### src/rtl/rr_mutex_pkg.sv
// Shared types and constants for the round-robin mutex.
//   state_e  : arbiter FSM states (idle, grant held, post-release guard)
//   CNT_W    : width of the hold and guard counters
//   CNT_SAT  : counter saturation value (counters never wrap)
package rr_mutex_pkg;

    localparam int unsigned CNT_W = 8;
    localparam logic [CNT_W-1:0] CNT_SAT = '1;

    typedef enum logic [1:0] {
        StIdle  = 2'd0,
        StGrant = 2'd1,
        StGuard = 2'd2
    } state_e;

endpackage

### src/rtl/rr_mutex_timer.sv
// Saturating up-counter with terminal-count detect, used for grant-hold and guard timing.
// Ports:
//   clk, rst_n : clock, asynchronous active-low reset
//   load       : clear the count to zero (wins over en)
//   en         : increment the count by one, saturating at CNT_SAT
//   tc         : high while the count equals TERMINAL
module rr_mutex_timer
    import rr_mutex_pkg::*;
#(
    parameter int unsigned TERMINAL = 1
) (
    input  logic clk,
    input  logic rst_n,
    input  logic load,
    input  logic en,
    output logic tc
);

    localparam logic [CNT_W-1:0] TC_VAL = CNT_W'(TERMINAL);

    logic [CNT_W-1:0] count_q, count_d;

    always_comb begin
        count_d = count_q;
        if (load) begin
            count_d = '0;
        end else if (en && (count_q != CNT_SAT)) begin
            count_d = count_q + 1'b1;
        end
    end

    always_ff @(posedge clk or negedge rst_n) begin
        if (!rst_n) begin
            count_q <= '0;
        end else begin
            count_q <= count_d;
        end
    end

    assign tc = (count_q == TC_VAL);

endmodule

### src/rtl/rr_mutex.sv
// Two-requester round-robin mutex driving an external NOR set/reset latch.
// Optional forced release after MAX_HOLD grant cycles is built when RR_MUTEX_TIMEOUT_EN is defined.
// Ports:
//   clk, rst_n   : clock, asynchronous active-low reset
//   req0, req1   : level requests, held until granted or abandoned
//   rel0, rel1   : one-cycle release pulses, only the owner's is honoured
//   gnt0, gnt1   : grants, one-hot or zero
//   s_pulse      : latch set strobe, first grant cycle
//   r_pulse      : latch reset strobe, first guard cycle
//   busy         : high while granted or guarding
//   owner        : index of the last granted requester
//   timeout      : one-cycle pulse on forced release
module rr_mutex
    import rr_mutex_pkg::*;
#(
    parameter int unsigned MAX_HOLD  = 16,
    parameter int unsigned GUARD_CYC = 2
) (
    input  logic clk,
    input  logic rst_n,
    input  logic req0,
    input  logic req1,
    input  logic rel0,
    input  logic rel1,
    output logic gnt0,
    output logic gnt1,
    output logic s_pulse,
    output logic r_pulse,
    output logic busy,
    output logic owner,
    output logic timeout
);

    state_e state_q, state_d;
    logic   prio_q, prio_d;
    logic   owner_q, owner_d;
    logic   s_q, s_d;
    logic   r_q, r_d;
    logic   to_q, to_d;

    logic hold_load, hold_en, hold_tc;
    logic guard_load, guard_en, guard_tc;
    logic force_rel;
    logic own_req, own_rel;

    rr_mutex_timer #(
        .TERMINAL (MAX_HOLD - 1)
    ) u_hold_timer (
        .clk   (clk),
        .rst_n (rst_n),
        .load  (hold_load),
        .en    (hold_en),
        .tc    (hold_tc)
    );

    rr_mutex_timer #(
        .TERMINAL (GUARD_CYC - 1)
    ) u_guard_timer (
        .clk   (clk),
        .rst_n (rst_n),
        .load  (guard_load),
        .en    (guard_en),
        .tc    (guard_tc)
    );

`ifdef RR_MUTEX_TIMEOUT_EN
    assign force_rel = hold_tc;
`else
    logic unused_hold_tc;
    assign unused_hold_tc = hold_tc;
    assign force_rel      = 1'b0;
`endif

    assign own_req = owner_q ? req1 : req0;
    assign own_rel = owner_q ? rel1 : rel0;

    assign hold_en  = (state_q == StGrant);
    assign guard_en = (state_q == StGuard);

    always_comb begin
        state_d    = state_q;
        prio_d     = prio_q;
        owner_d    = owner_q;
        s_d        = 1'b0;
        r_d        = 1'b0;
        to_d       = 1'b0;
        hold_load  = 1'b0;
        guard_load = 1'b0;
        unique case (state_q)
            StIdle: begin
                if (req0 || req1) begin
                    state_d   = StGrant;
                    // A lone request wins outright; a tie goes to prio.
                    owner_d   = (req0 && req1) ? prio_q : req1;
                    prio_d    = ~owner_d;
                    s_d       = 1'b1;
                    hold_load = 1'b1;
                end
            end
            StGrant: begin
                if (own_rel || !own_req || force_rel) begin
                    state_d    = StGuard;
                    r_d        = 1'b1;
                    // An explicit release or abandon in the same cycle is a normal release.
                    to_d       = force_rel && !own_rel && own_req;
                    guard_load = 1'b1;
                end
            end
            StGuard: begin
                if (guard_tc) begin
                    state_d = StIdle;
                end
            end
            default: begin
                state_d = StIdle;
            end
        endcase
    end

    always_ff @(posedge clk or negedge rst_n) begin
        if (!rst_n) begin
            state_q <= StIdle;
            prio_q  <= 1'b0;
            owner_q <= 1'b0;
            s_q     <= 1'b0;
            r_q     <= 1'b0;
            to_q    <= 1'b0;
        end else begin
            state_q <= state_d;
            prio_q  <= prio_d;
            owner_q <= owner_d;
            s_q     <= s_d;
            r_q     <= r_d;
            to_q    <= to_d;
        end
    end

    assign gnt0    = (state_q == StGrant) && !owner_q;
    assign gnt1    = (state_q == StGrant) && owner_q;
    assign busy    = (state_q != StIdle);
    assign owner   = owner_q;
    assign s_pulse = s_q;
    assign r_pulse = r_q;
    assign timeout = to_q;

endmodule
### config.mk
export PLATFORM = asap7
export DESIGN_NAME = rr_mutex
export DESIGN_NICKNAME = d
export VERILOG_FILES = /design/src/rtl/rr_mutex_pkg.sv /design/src/rtl/rr_mutex_timer.sv /design/src/rtl/rr_mutex.sv
export SDC_FILE = /design/constraint.sdc
export NUM_CORES = 1
export LEC_CHECK = 0
export ABC_AREA = 1
export BUFFER_PORTS_ARGS = -buffer_cell BUFx2_ASAP7_75t_R
export CAP_MARGIN = 10
export CORE_MARGIN = 1.2
export CORE_UTILIZATION = 35
export CORNER = BC
export CTS_CLUSTER_DIAMETER = 15
export DETAILED_ROUTE_END_ITERATION = 6
export PLACE_DENSITY = 0.68
export SYNTH_ARGS = -nofsm -noshare
export SYNTH_HDL_FRONTEND = slang
export SYNTH_SLANG_ARGS = --single-unit
### constraint.sdc
# times in ps, capacitances in fF
create_clock -name clk -period 150 [get_ports clk]
set_input_delay 30 -clock clk [delete_from_list [all_inputs] [get_ports clk]]
set_output_delay 30 -clock clk [all_outputs]
set_load 1 [all_outputs]
; ---- Yosys cells after proc, flatten, opt, wreduce, memory -nomap -nowiden
; Cells that the tools add are included.
[word_totals]
in_bits = 6
output_inout_bits = 7
register_bits = 14
[op_classes]
n_eq_ne = 7
n_reduce_logical = 13
bitwise = 1
mux = 13
add_sub_neg = 1
[ops]
columns = operator, n
row1 = $mux W8, 2
row2 = $add A8 B1 Y8 const B, 1
row3 = $eq A8 B1 Y1 const B, 1
row4 = $ne A8 B8 Y1 const B, 1
row5 = $mux W1, 7
row6 = $mux W2, 3
row7 = $pmux W2 S3, 1
row8 = $logic_and A1 B1 Y1, 4
row9 = $ne A2 B2 Y1 const B, 2
row10 = $reduce_bool A2 Y1, 2
row11 = $reduce_and A3 Y1, 1
row12 = $eq A2 B1 Y1 const B, 1
row13 = $eq A2 B2 Y1 const B, 1
row14 = $logic_not A1 Y1, 2
row15 = $logic_not A2 Y1, 1
row16 = $logic_or A1 B1 Y1, 2
row17 = $ne A2 B1 Y1 const B, 1
row18 = $reduce_and A2 Y1, 1
row19 = $not A1 Y1, 1

; ---- Logic depth before layout (Yosys ltp)
; Gate-level depths: netlist (run 1).
[depth]
depth_word = 6
depth_mapped = 6
depth_no_buf = 6

; ---- Hierarchy
; From an unflattened synthesis (run 1), not the netlist that was laid out.
[hier_totals]
cells_unflattened = 108
area_unflattened_um2 = 14.361
[modules_own_cells]
columns = mod, cells_each, area_per_inst_um2, seq_area_each_um2, instances
row1 = rr_mutex_timer, 63, 8.515, 3.033, 1
row2 = rr_mutex, 45, 5.847, 2.274, 1

; ---- Worst setup path before layout (run 1)
; OpenSTA, ideal clock, no wires.
[synth_timing]
path_type = register to register
start = register u_guard_timer.count_q[0]
end = register u_guard_timer.count_q[6]
setup_ps = 15.1
n_path_buf = 0
stages_incl_launch_ff = 7
arrival_ps = 159.9
slack_ps = -25.0
cell_sequence = DFFASRHQNx1 > NOR2x2 > NAND2x1 > OAI21x1 > NAND2x2 > INVx1 > OAI21x1
[synth_via]
elab_chain_cells = 3
word_cells_on_any_way = 6
cone_classes = add/sub: 1 / eq/ne: 1 / mux: 2 / reduce/logical: 2
[synth_lines]
columns = item, line
row1 = from (decl), rr_mutex_timer.sv:21  ; logic [CNT_W-1:0] count_q, count_d;
row2 = from (signal assigned), rr_mutex_timer.sv:36  ; count_q <= count_d;
row3 = $add A8 B1 Y8 or $ne A8 B8 Y1 (tied branches), "rr_mutex_timer.sv:28, rr_mutex_timer.sv:27"
row4 = $mux W8 or $logic_and A1 B1 Y1 (tied branches), rr_mutex_timer.sv:27  ; end else if (en && (count_q != CNT_SAT)) begin
row5 = $mux W8 or $reduce_bool A2 Y1 (tied branches), n/a
; Parallel ways exist; a longest one is shown, timed or not. The select of a mux whose other input is x is not followed.
; A chain may end at the register's enable or synchronous reset.

; ---- Worst setup path after layout (run 1)
[layout_timing]
start = register state_q[1]
end = output gnt1
[layout_via]
elab_chain_cells = 2
[layout_lines]
columns = item, line
row1 = from (decl), rr_mutex.sv:34  ; state_e state_q, state_d;
row2 = from (signal assigned), rr_mutex.sv:122  ; state_q <= StIdle;
row3 = from (signal assigned), rr_mutex.sv:129  ; state_q <= state_d;
row4 = $eq A2 B1 Y1, rr_mutex.sv:139  ; assign gnt1 = (state_q == StGrant) && owner_q;
row5 = $logic_and A1 B1 Y1, rr_mutex.sv:139
row6 = to (decl), rr_mutex.sv:26  ; output logic gnt1,
; No other way between the ends.

==> results of run 1 <==
[power by group]
| group | internal [mW] | switching (mW) |
|---|---|---|
| Combinational | 0.00356 | 0.00931 |
| Clock | 0.0272 | 0.0421 |
| Sequential | 0.0953 | 0 |
[synth_stat cells, drive strengths merged]
cell type,n
DFFASRHQN,14
NOR3,2
OA21,5
NOR2,12
AOI21,4
AO21,2
AND3,1
AND2,5
TIELO,1
INV,18
NAND3,2
OAI21,8
AND4,2
XOR2,2
BUF,2
NAND2,10
AOI211,1
OAI22,1
OA211,1
TIEHI,1
[per-layer routing]
| metal | vias to the layer above | part of all wire (%) | track usage, % |
|---|---|---|---|
| M1 | 379 | - | - |
| M2 | 501 | 42 | 9.50 |
| M3 | 22 | 50 | 7.99 |
| M4 | 6 | 5.1 | 1.25 |
| M5 | 0 | 2.3 | 1.43 |
| M6 | 0 | 0 | 0 |
| M7 | - | 0 | 0 |
[path summary, 6_finish.rpt]
kind	to	startpoint	cells after the start
max in group asynchronous	u_guard_timer.count_q[1]$_DFFE_PN0P_	rst_n	1
worst max register to register	u_guard_timer.count_q[5]$_DFFE_PN0P_	state_q[0]$_DFFE_PN0P_	6
worst min-delay path	u_guard_timer.count_q[3]$_DFFE_PN0P_	rst_n	1
worst max-delay path	gnt1	state_q[1]$_DFFE_PN0P_	5
min in group clk	owner$_DFFE_PN0P_	req1	4
worst min register to register	prio_q$_DFFE_PN0P_	prio_q$_DFFE_PN0P_	2
[repair_timing]
action / CTS / global route
cloned: 1 / 0
endpoints found under the setup margin: 6 / 12
hold buffers: 0 / 0
setup buffers: 2 / 2
gates resized for setup: 6 / 10
pin swaps: 2 / 3
[cell type report]
class | count | area (µm²)
Clock buffer | 3 | 0.219
Fill cell | 173 | 15.5
Inverter | 18 | 0.889
Multi-Input combinational cell | 58 | 6.55
Sequential cell | 14 | 5.31
Tap cell | 42 | 1.22
Tie cell | 15 | 0.656
Timing Repair Buffer | 36 | 3.38
[logic make-up after synthesis]
kind of cell / share of synthesized area (%)
xor+xnor: 2.54
buf+inv: 7.84
simple gates: 27.0
flops: 42.0
compound gates: 20.0
other cells: 0.692
[state kept, by name (all words and copies together), names as in the netlist]
signal,cells
owner,1
prio_q,1
r_pulse,1
s_pulse,1
state_q,2
u_guard_timer.count_q,8
[stage by stage]
stage | utilization (%) | worst slack [ps] | instances
5_1_grt | 54.1 | -27.8 | 186
3_3_place_gp | 50.5 | 1.40 | 178
2_1_floorplan | - | -19.9 | 107
3_5_place_dp | 50.5 | -2.11 | 178
6_report | 54.1 | -21.9 | 186
4_1_cts | 52.4 | -21.8 | 184
==> out/summary.txt, run 1 <==
Status - finished, violations left
Failing checks - setup timing
Synth top area cells - DFFASRHQNx1 (42%), NOR2x1 (7.6%), OAI21x1 (7.4%)
Max-cap violations - 0
FMAX - 5.82 GHz
GRT overflow - 0
Max stage delay on crit path - 45 ps
Leading cell type in the layout, fill and taps excluded - BUFx3
Critical Path Fanout Max - 3
Final period util - 115%
Max Root-Sink Buffers - 2
Root buf cell - BUFx2
Setup_tns - -65.7 ps
Leading area contributor after synthesis - DFFASRHQNx1
Slew HR - 85.1%
Final hold vios - 0
Reg clk slew, reported paths - 17 ps
Initial Util - 37.5%
Ratio of cells with drive above 1 in the final layout - 42.4%
Commonest cells after routing, fill and taps aside - BUFx3 (22), INVx1 (14), DFFASRHQNx1 (14), TIEHIx1 (14)
Final Max Slew Viols - 0
Worst Tran Pin Value - 47.8 ps
Routability cong. - 0.490
# IOs - 13
Syn Area/Cell - 0.134 µm²
Finish-stage setup viols - 6
Sequential-to-total area share from yosys stat - 42.0%
Crit-path slowest cell - DFFASRHQNx1
Area Overhead vs Synth - 44.2%
Dpl hpwl - 174 µm
WL/cell - 1.15 µm
Die X - 8.41 µm
RSZ-0062 raised after global routing - true
Core Area - 33.7 µm²
Mapped cell area - 12.6 µm²
Pwr dens - 9740 nW/µm²
Worst-path cell chain - INVx1, NOR2x1, BUFx3, AND2x4, BUFx6f
# clock sinks - 14
Routed M4 length - 11 µm
DRC Markers - 0
M3 WL - 106 µm
PnR worst setup slack - -21.9 ps
First-pass GRT wire length - 370 µm
Die ar. - 70.7 µm²
Critical path class - register to output port
Buf+Inv Stages, Crit Path - 3
H-tree depth - 1
WP data required - 120 ps
Synthesis warning total - 1
Post-Route WL - 214 µm
IO Port Bufs - 11
FP Rows - 21
Share of the synthesized area in the top cell type - 42.0%
Pwr Total - 0.177 mW
Final Cell Area - 18.2 µm²
Largest net degree at the start of global routing - 15
CTS buffer count - 3
DR pass1 iterations - 2
Nets - 152
Vias per Instance - 4.88
Total track usage - 4.12%
Hold WS - 0.948 ps
Crit. End Element - output port
R2R Setup Slk - -9 ps
Die Y - 8.41 µm
Drt first-iter violations - 21
# diodes - 0
Wl on M2 - 90 µm
Flops & latches, synth - 14
Leak - 12.8 nW
Clock tree from TritonCTS - built
Cells after Synth - 94
Antenna Violating Nets Remaining - 0
Post-synth cell types - 24
Crit path DAT - 142 ps
Via count of the routed design - 908
Placed Area - 17.0 µm²
Vias in the first global route - 903
Crit start category - register
Hold Crit Class - input pin to asynchronous set/reset pin
Worst vdd ir - 0.00313 V
Clk_skew - 2.00 ps
Worst skew pair latency - 30 ps
Family with the most delay on the worst path - flip-flops
Fin crit period - 172 ps
Power figures use the tool's default switching activity.
==> run 2: changes to the inputs <==
--- a/config.mk
+++ b/config.mk
@@ -5,7 +5,7 @@
 export SDC_FILE = /design/constraint.sdc
 export NUM_CORES = 1
 export LEC_CHECK = 0
-export ABC_AREA = 1
+export ABC_CLOCK_PERIOD_IN_PS = 150
 export BUFFER_PORTS_ARGS = -buffer_cell BUFx2_ASAP7_75t_R
 export CAP_MARGIN = 10
 export CORE_MARGIN = 1.2
==> out/summary.txt, run 2 <==
Status - finished, violations left
Failing checks - setup timing
Cell total after placement - 151 (-15%)
Worst R2R Path Depth - 4 (-2)
CTS buffer count - 3 (unchanged)
Routability cong. - 0.467 (-4.7%)
Synthesis warning total - 1 (unchanged)
# clock sinks - 14 (unchanged)
Max Root-Sink Buffers - 2 (unchanged)
Vias in the first global route - 896 (-0.78%)
Mapped cell area - 10.6 µm² (-16%)
GRT overflow - 0 (unchanged)
Max-cap violations - 0 (unchanged)
Leading cell type in the layout, fill and taps excluded - BUFx3
Nets - 134 (-12%)
Top Registers - u_guard_timer.count_q: 8 flops, state_q: 2 flops
Reg clk slew, reported paths - 18 ps (about the same)
Initial Util - 37.9% (+0.40 points)
Dpl hpwl - 163 µm (-6.1%)
Vias per Instance - 5.31 (+8.8%)
Non-Filler Instances - 164 (-12%)
Post-synth ARST share - 100% (unchanged)
Reg2Reg Launch Point - u_guard_timer.count_q[3]$_DFFE_PN0P_
Synth top cells by count - DFFASRHQNx1 (14), INVx1 (10), AND3x1 (9)
Slew HR - 86.2% (+1.1 points)
Worst Tran Pin Value - 44.3 ps (-3.54 ps)
Cells after Synth - 76 (-19%)
Clock tree from TritonCTS - built
Antenna Violating Nets Remaining - 0 (unchanged)
Max reg flops - 8 (unchanged)
Worst skew pair latency - 31 ps (about the same)
H-tree depth - 1 (unchanged)
Via count of the routed design - 871 (-4.1%)
DR pass1 iterations - 3 (+1)
R2R Setup Slk - -11 ps (-3 ps)
Largest net degree at the start of global routing - 15 (unchanged)
Die X - 7.91 µm (-6.0%)
FMAX - 6.10 GHz (+4.8%)
Dpl ws - -10.8 ps (-8.69 ps)
WL/cell - 1.37 µm (+19%)
Final period util - 109% (-5.2 points)
Clk_skew - 1.97 ps (-0.0267 ps)
Final Max Slew Viols - 0 (unchanged)
FP Rows - 19 (-9.5%)
Hold_buf cts - 0 (unchanged)
Post-synth cell types - 21 (-13%)
# diodes - 0 (unchanged)
First-pass GRT wire length - 377 µm (+1.9%)
# IOs - 13 (unchanged)
Critical path class - register to output port
WP data required - 120 ps (about the same)
Root buf cell - BUFx2
Leak - 8.63 nW (-33%)
IO Port Bufs - 11 (unchanged)
Most frequent cell after synthesis - DFFASRHQNx1
Drt first-iter violations - 20 (-4.8%)
Worst vdd ir - 0.0173 V (+450%)
Crit path DAT - 134 ps (-8 ps)
Largest reg by FF count - u_guard_timer.count_q
Pwr dens - 45,500 nW/µm² (+370%)
Top FF cell, synth - DFFASRHQNx1
Setup_tns - -96.0 ps (-30.3 ps)
Sequential-to-total area share from yosys stat - 50.0% (+8.0 points)
Layout fillers - 159 (-8.1%)
Leading area contributor after synthesis - DFFASRHQNx1
Reg2reg end - u_guard_timer.count_q[6]$_DFFE_PN0P_
Area Overhead vs Synth - 49.0%
Crit. End Element - output port
Post-Route WL - 225 µm (+5.1%)
Critical Path Fanout Max - 3 (unchanged)
PnR worst setup slack - -14.0 ps (+7.85 ps)
Share of the synthesized area in the top cell type - 50.0% (+8.0 points)
Final hold vios - 0 (unchanged)
Total track usage - 4.89% (+0.76 points)
Syn Area/Cell - 0.140 µm² (+3.9%)
Ratio of cells with drive above 1 in the final layout - 44.4% (+2.1 points)
Fin crit period - 164 ps (-7.85 ps)
Die Y - 7.91 µm (-6.0%)
RSZ-0062 raised after global routing - true
Synth top area cells - DFFASRHQNx1 (50%), AND3x1 (7.4%), OA211x2 (5.5%)
Flops & latches, synth - 14 (unchanged)
Hold WS - 1.38 ps (+0.429 ps)
Commonest cells after routing, fill and taps aside - BUFx3 (25), DFFASRHQNx1 (14), TIEHIx1 (14)
Die ar. - 62.5 µm² (-12%)
Crit start category - register
Hold Crit Class - input pin to asynchronous set/reset pin
DRC Markers - 0 (unchanged)
Core Area - 28.0 µm² (-17%)
Finish-stage setup viols - 13 (+7)
==> run 2: what timing repair did <==
item | 4_1_cts | 5_1_grt
pin swaps | 9 | 1
gates resized for setup | 10 | 2
endpoints found under the setup margin | 12 | 13
setup buffers | 8 | 2
==> run 2: area by class of cell <==
class | count | area (µm²) | share of cell area, %
timing repair buffer | 38 | 3.44 | 21.8
multi-input combinational | 45 | 4.56 | 28.8
tie | 15 | 0.656 | 4.15
tap | 38 | 1.11 | 7.00
clock buffer | 3 | 0.219 | 1.38
sequential | 14 | 5.31 | 33.5
inverter | 11 | 0.525 | 3.32
==> run 2: through the flow <==
stage	instance area [µm²]	total power [mW]	utilization, %
floorplan	11.2	0.426	-
global placement	14.3	0.541	51.1
detailed placement	14.3	0.543	51.1
CTS	15.6	0.698	55.6
global route	15.8	0.751	56.5
finish	15.8	0.720	56.5
==> run 2: cell families after synthesis <==
family	count (synthesis)	synth area share, %
compound gates	14	14.4
buf+inv	15	7.42
flops	14	50.0
other cells	2	0.824
simple gates	31	27.3
==> run 2: how the worst max path moves through the flow <==
| stage | from | endpoint | slack [ps] | cells after the start |
|---|---|---|---|---|
| after CTS | state_q[0]$_DFFE_PN0P_ | gnt0 | -13 | 4 |
| final | state_q[0]$_DFFE_PN0P_ | gnt0 | -14 | 4 |
| after global placement | u_guard_timer.count_q[3]$_DFFE_PN0P_ | u_guard_timer.count_q[6]$_DFFE_PN0P_ | -10 | 4 |
| after floorplan | u_guard_timer.count_q[2]$_DFFE_PN0P_ | u_guard_timer.count_q[6]$_DFFE_PN0P_ | -20 | 4 |
| after detailed placement | u_guard_timer.count_q[3]$_DFFE_PN0P_ | u_guard_timer.count_q[6]$_DFFE_PN0P_ | -11 | 4 |
| after global routing | state_q[0]$_DFFE_PN0P_ | gnt0 | -20 | 4 |
==> run 2: worst max-delay path, cell delays in order (launching register included) <==
cell         delay, ps
DFFASRHQNx1         49
INVx2                9
BUFx3               14
AND3x1              17
BUFx3               13
==> run 2: where the power goes <==
group	total [mW]	leakage (nW)	switching, mW	internal (mW)
clock network	0.0697	0.130	0.0425	0.0272
logic	0.444	6.99	0.187	0.258
registers	0.206	1.51	0.0276	0.178
total	0.720	8.63	0.257	0.463
==> run 2: routing by layer <==
layer	vias up	global-route usage (%)	share of wire, %	routed length, µm
M1	346	-	-	-
M2	464	9.82	36	81
M3	46	10.3	52	117
M4	15	0.683	4.9	11
M5	0	3.08	6.7	15
M6	0	0	0	0
M7	-	0	0	0
==> run 3: changes to the inputs <==
--- a/config.mk
+++ b/config.mk
@@ -5,7 +5,7 @@
 export SDC_FILE = /design/constraint.sdc
 export NUM_CORES = 1
 export LEC_CHECK = 0
-export ABC_CLOCK_PERIOD_IN_PS = 150
+export ABC_CLOCK_PERIOD_IN_PS = 179
 export BUFFER_PORTS_ARGS = -buffer_cell BUFx2_ASAP7_75t_R
 export CAP_MARGIN = 10
 export CORE_MARGIN = 1.2
@@ -13,7 +13,7 @@
 export CORNER = BC
 export CTS_CLUSTER_DIAMETER = 15
 export DETAILED_ROUTE_END_ITERATION = 6
-export PLACE_DENSITY = 0.68
+export PLACE_DENSITY = 0.66
 export SYNTH_ARGS = -nofsm -noshare
 export SYNTH_HDL_FRONTEND = slang
 export SYNTH_SLANG_ARGS = --single-unit
==> constraint.sdc (replaced) <==
# times in ps, capacitances in fF
create_clock -name clk -period 179 [get_ports clk]
set_input_delay 8.95 -clock clk [delete_from_list [all_inputs] [get_ports clk]]
set_output_delay 8.95 -clock clk [all_outputs]
set_load 1 [all_outputs]
==> out/summary.txt, run 3 (synthesized netlist as in run 2, its figures left out) <==
Final period util - 95.4%
H-tree depth - 1 (unchanged)
DRC Markers - 0 (unchanged)
Routed M4 length - 11 µm (unchanged)
Total track usage - 4.07% (-0.82 points)
Worst R2R Path Depth - 4 (unchanged)
Die X - 7.91 µm (unchanged)
Reg clk slew, reported paths - 18 ps (about the same)
Reg2Reg Launch Point - owner$_DFFE_PN0P_
Max Root-Sink Buffers - 2 (unchanged)
DR pass1 iterations - 2 (-1)
Root buf cell - BUFx2
Drt first-iter violations - 10 (-50%)
FP Rows - 19 (unchanged)
Worst vdd ir - 0.0160 V (-7.4%)
Buf+Inv Stages, Crit Path - 1 (-2)
Hold Crit Class - input pin to asynchronous set/reset pin
WP data required - 206 ps (+86 ps)
Vias per Instance - 5.45 (+2.6%)
Routability cong. - 0.454 (-3.0%)
Crit start category - register
Worst-path cell chain - INVx2, AND3x1, OR4x1, OA211x2
Vias in the first global route - 756 (-16%)
Cell total after placement - 140 (-7.3%)
Die Y - 7.91 µm (unchanged)
Max-cap violations - 0 (unchanged)
Final Max Slew Viols - 0 (unchanged)
Leak - 6.26 nW (-27%)
Ratio of cells with drive above 1 in the final layout - 31.2% (-13 points)
Finish-stage setup viols - 0 (-13)
Final Cell Area - 13.8 µm² (-13%)
Commonest cells after routing, fill and taps aside - BUFx2 (18), DFFASRHQNx1 (14), TIEHIx1 (14)
Via count of the routed design - 801 (-8.0%)
Nets - 117 (-13%)
Fin util - 49.5% (-7.1 points)
Hold_buf cts - 4 (+4)
# diodes - 0 (unchanged)
Worst skew pair latency - 31 ps (about the same)
Leading cell type in the layout, fill and taps excluded - BUFx2
Placed Area - 13.3 µm² (-6.8%)
Pwr dens - 34,600 nW/µm² (-24%)
Die ar. - 62.5 µm² (unchanged)
CTS buffer count - 3 (unchanged)
Status - finished, final reports clean
Crit-path slowest cell - DFFASRHQNx1
Initial Util - 37.9% (unchanged)
M3 WL - 95 µm (-19%)
# clock sinks - 14 (unchanged)
First-pass GRT wire length - 315 µm (-16%)
Clock tree from TritonCTS - built
R2R Setup Slk - 8 ps (+20 ps)
Setup_tns - 0 ps (+96.0 ps)
WL/cell - 1.29 µm (-5.8%)
Wl on M2 - 73 µm (-9.9%)
Max reg flops - 8 (unchanged)
Top Registers - u_guard_timer.count_q: 8 flops, state_q: 2 flops
Core Area - 28.0 µm² (unchanged)
# IOs - 13 (unchanged)
IO Port Bufs - 11 (unchanged)
GRT overflow - 0 (unchanged)
Pwr Total - 0.479 mW (-33%)
Critical Path Fanout Max - 10 (+7)
Fin crit period - 171 ps
Post-CTS Setup Bufs - 0 (-8)
# resized after CTS - 0 (-10)
Worst Tran Pin Value - 54.4 ps (+10.1 ps)
Largest reg by FF count - u_guard_timer.count_q
Post-Route WL - 190 µm (-16%)
Crit path DAT - 198 ps (+64 ps)
Critical path class - register to register
Largest net degree at the start of global routing - 15 (unchanged)
Area Overhead vs Synth - 30.4%
Dpl hpwl - 144 µm (-12%)
RSZ-0062 raised after global routing - false
FMAX - 5.85 GHz
Slew HR - 83.0% (-3.2 points)
Family with the most delay on the worst path - simple AND/OR/NAND/NOR gates
Clk_skew - 2.02 ps (+0.0464 ps)
Reg2reg end - u_guard_timer.count_q[5]$_DFFE_PN0P_
Antenna Violating Nets Remaining - 0 (unchanged)
Final hold vios - 0 (unchanged)
Max stage delay on crit path - 54 ps (+5 ps)
Non-Filler Instances - 147 (-10%)
Crit. End Element - register
==> run 3: cell types whose count changed in the layout (fill, tap and decap cells not counted), sizes merged <==
cell | before | now
BUF | 41 | 24
==> run 3: worst max path at each step <==
stage,start,endpoint,depth (start not counted)
after global routing,owner$_DFFE_PN0P_,u_guard_timer.count_q[5]$_DFFE_PN0P_,4
after detailed placement,owner$_DFFE_PN0P_,u_guard_timer.count_q[3]$_DFFE_PN0P_,4
after global placement,u_guard_timer.count_q[1]$_DFFE_PN0P_,u_guard_timer.count_q[6]$_DFFE_PN0P_,4
final,owner$_DFFE_PN0P_,u_guard_timer.count_q[5]$_DFFE_PN0P_,4
after floorplan,u_guard_timer.count_q[2]$_DFFE_PN0P_,u_guard_timer.count_q[6]$_DFFE_PN0P_,4
after CTS,owner$_DFFE_PN0P_,u_guard_timer.count_q[3]$_DFFE_PN0P_,4
==> run 3: stage by stage <==
| stage | setup slack [ps] | hold WS (ps) |
|---|---|---|
| detailed placement | 12.7 | 13.9 |
| finish | 8.17 | 3.18 |
| floorplan | 5.20 | -7.95 |
| global route | 2.34 | 3.88 |
| CTS | 9.87 | 3.35 |
| global placement | 14.1 | 13.7 |
==> run 3: worst reg2reg max path: stages, from the launching register on <==
cell and delay [ps]:
DFFASRHQNx1 54, INVx2 10, AND3x1 14, OR4x1 47, OA211x2 42
==> run 3: layout make-up <==
cell class              instances  area (µm²)
multi-input cells              45        4.43
well taps                      38        1.11
fillers                       156        14.1
flip-flops and latches         14        5.31
repair buffers                 21        1.62
tie cells                      15       0.656
clock buffers                   3       0.219
inverters                      11       0.496
==> run 3: layer usage <==
layer | share of wire, % | GRT usage (%) | up-vias
M7 | 0 | 0 | -
M2 | 38 | 8.78 | 449
M6 | 0 | 0 | 0
M1 | - | - | 312
M5 | 5.3 | 2.45 | 0
M4 | 5.8 | 0.956 | 12
M3 | 50 | 7.81 | 28
==> run 3: power breakdown <==
| part | internal [mW] | total, mW | leakage, nW | switching (mW) |
|---|---|---|---|---|
| logic | 0.122 | 0.241 | 4.62 | 0.119 |
| registers | 0.150 | 0.179 | 1.51 | 0.0295 |
| clock network | 0.0228 | 0.0588 | 0.130 | 0.0360 |
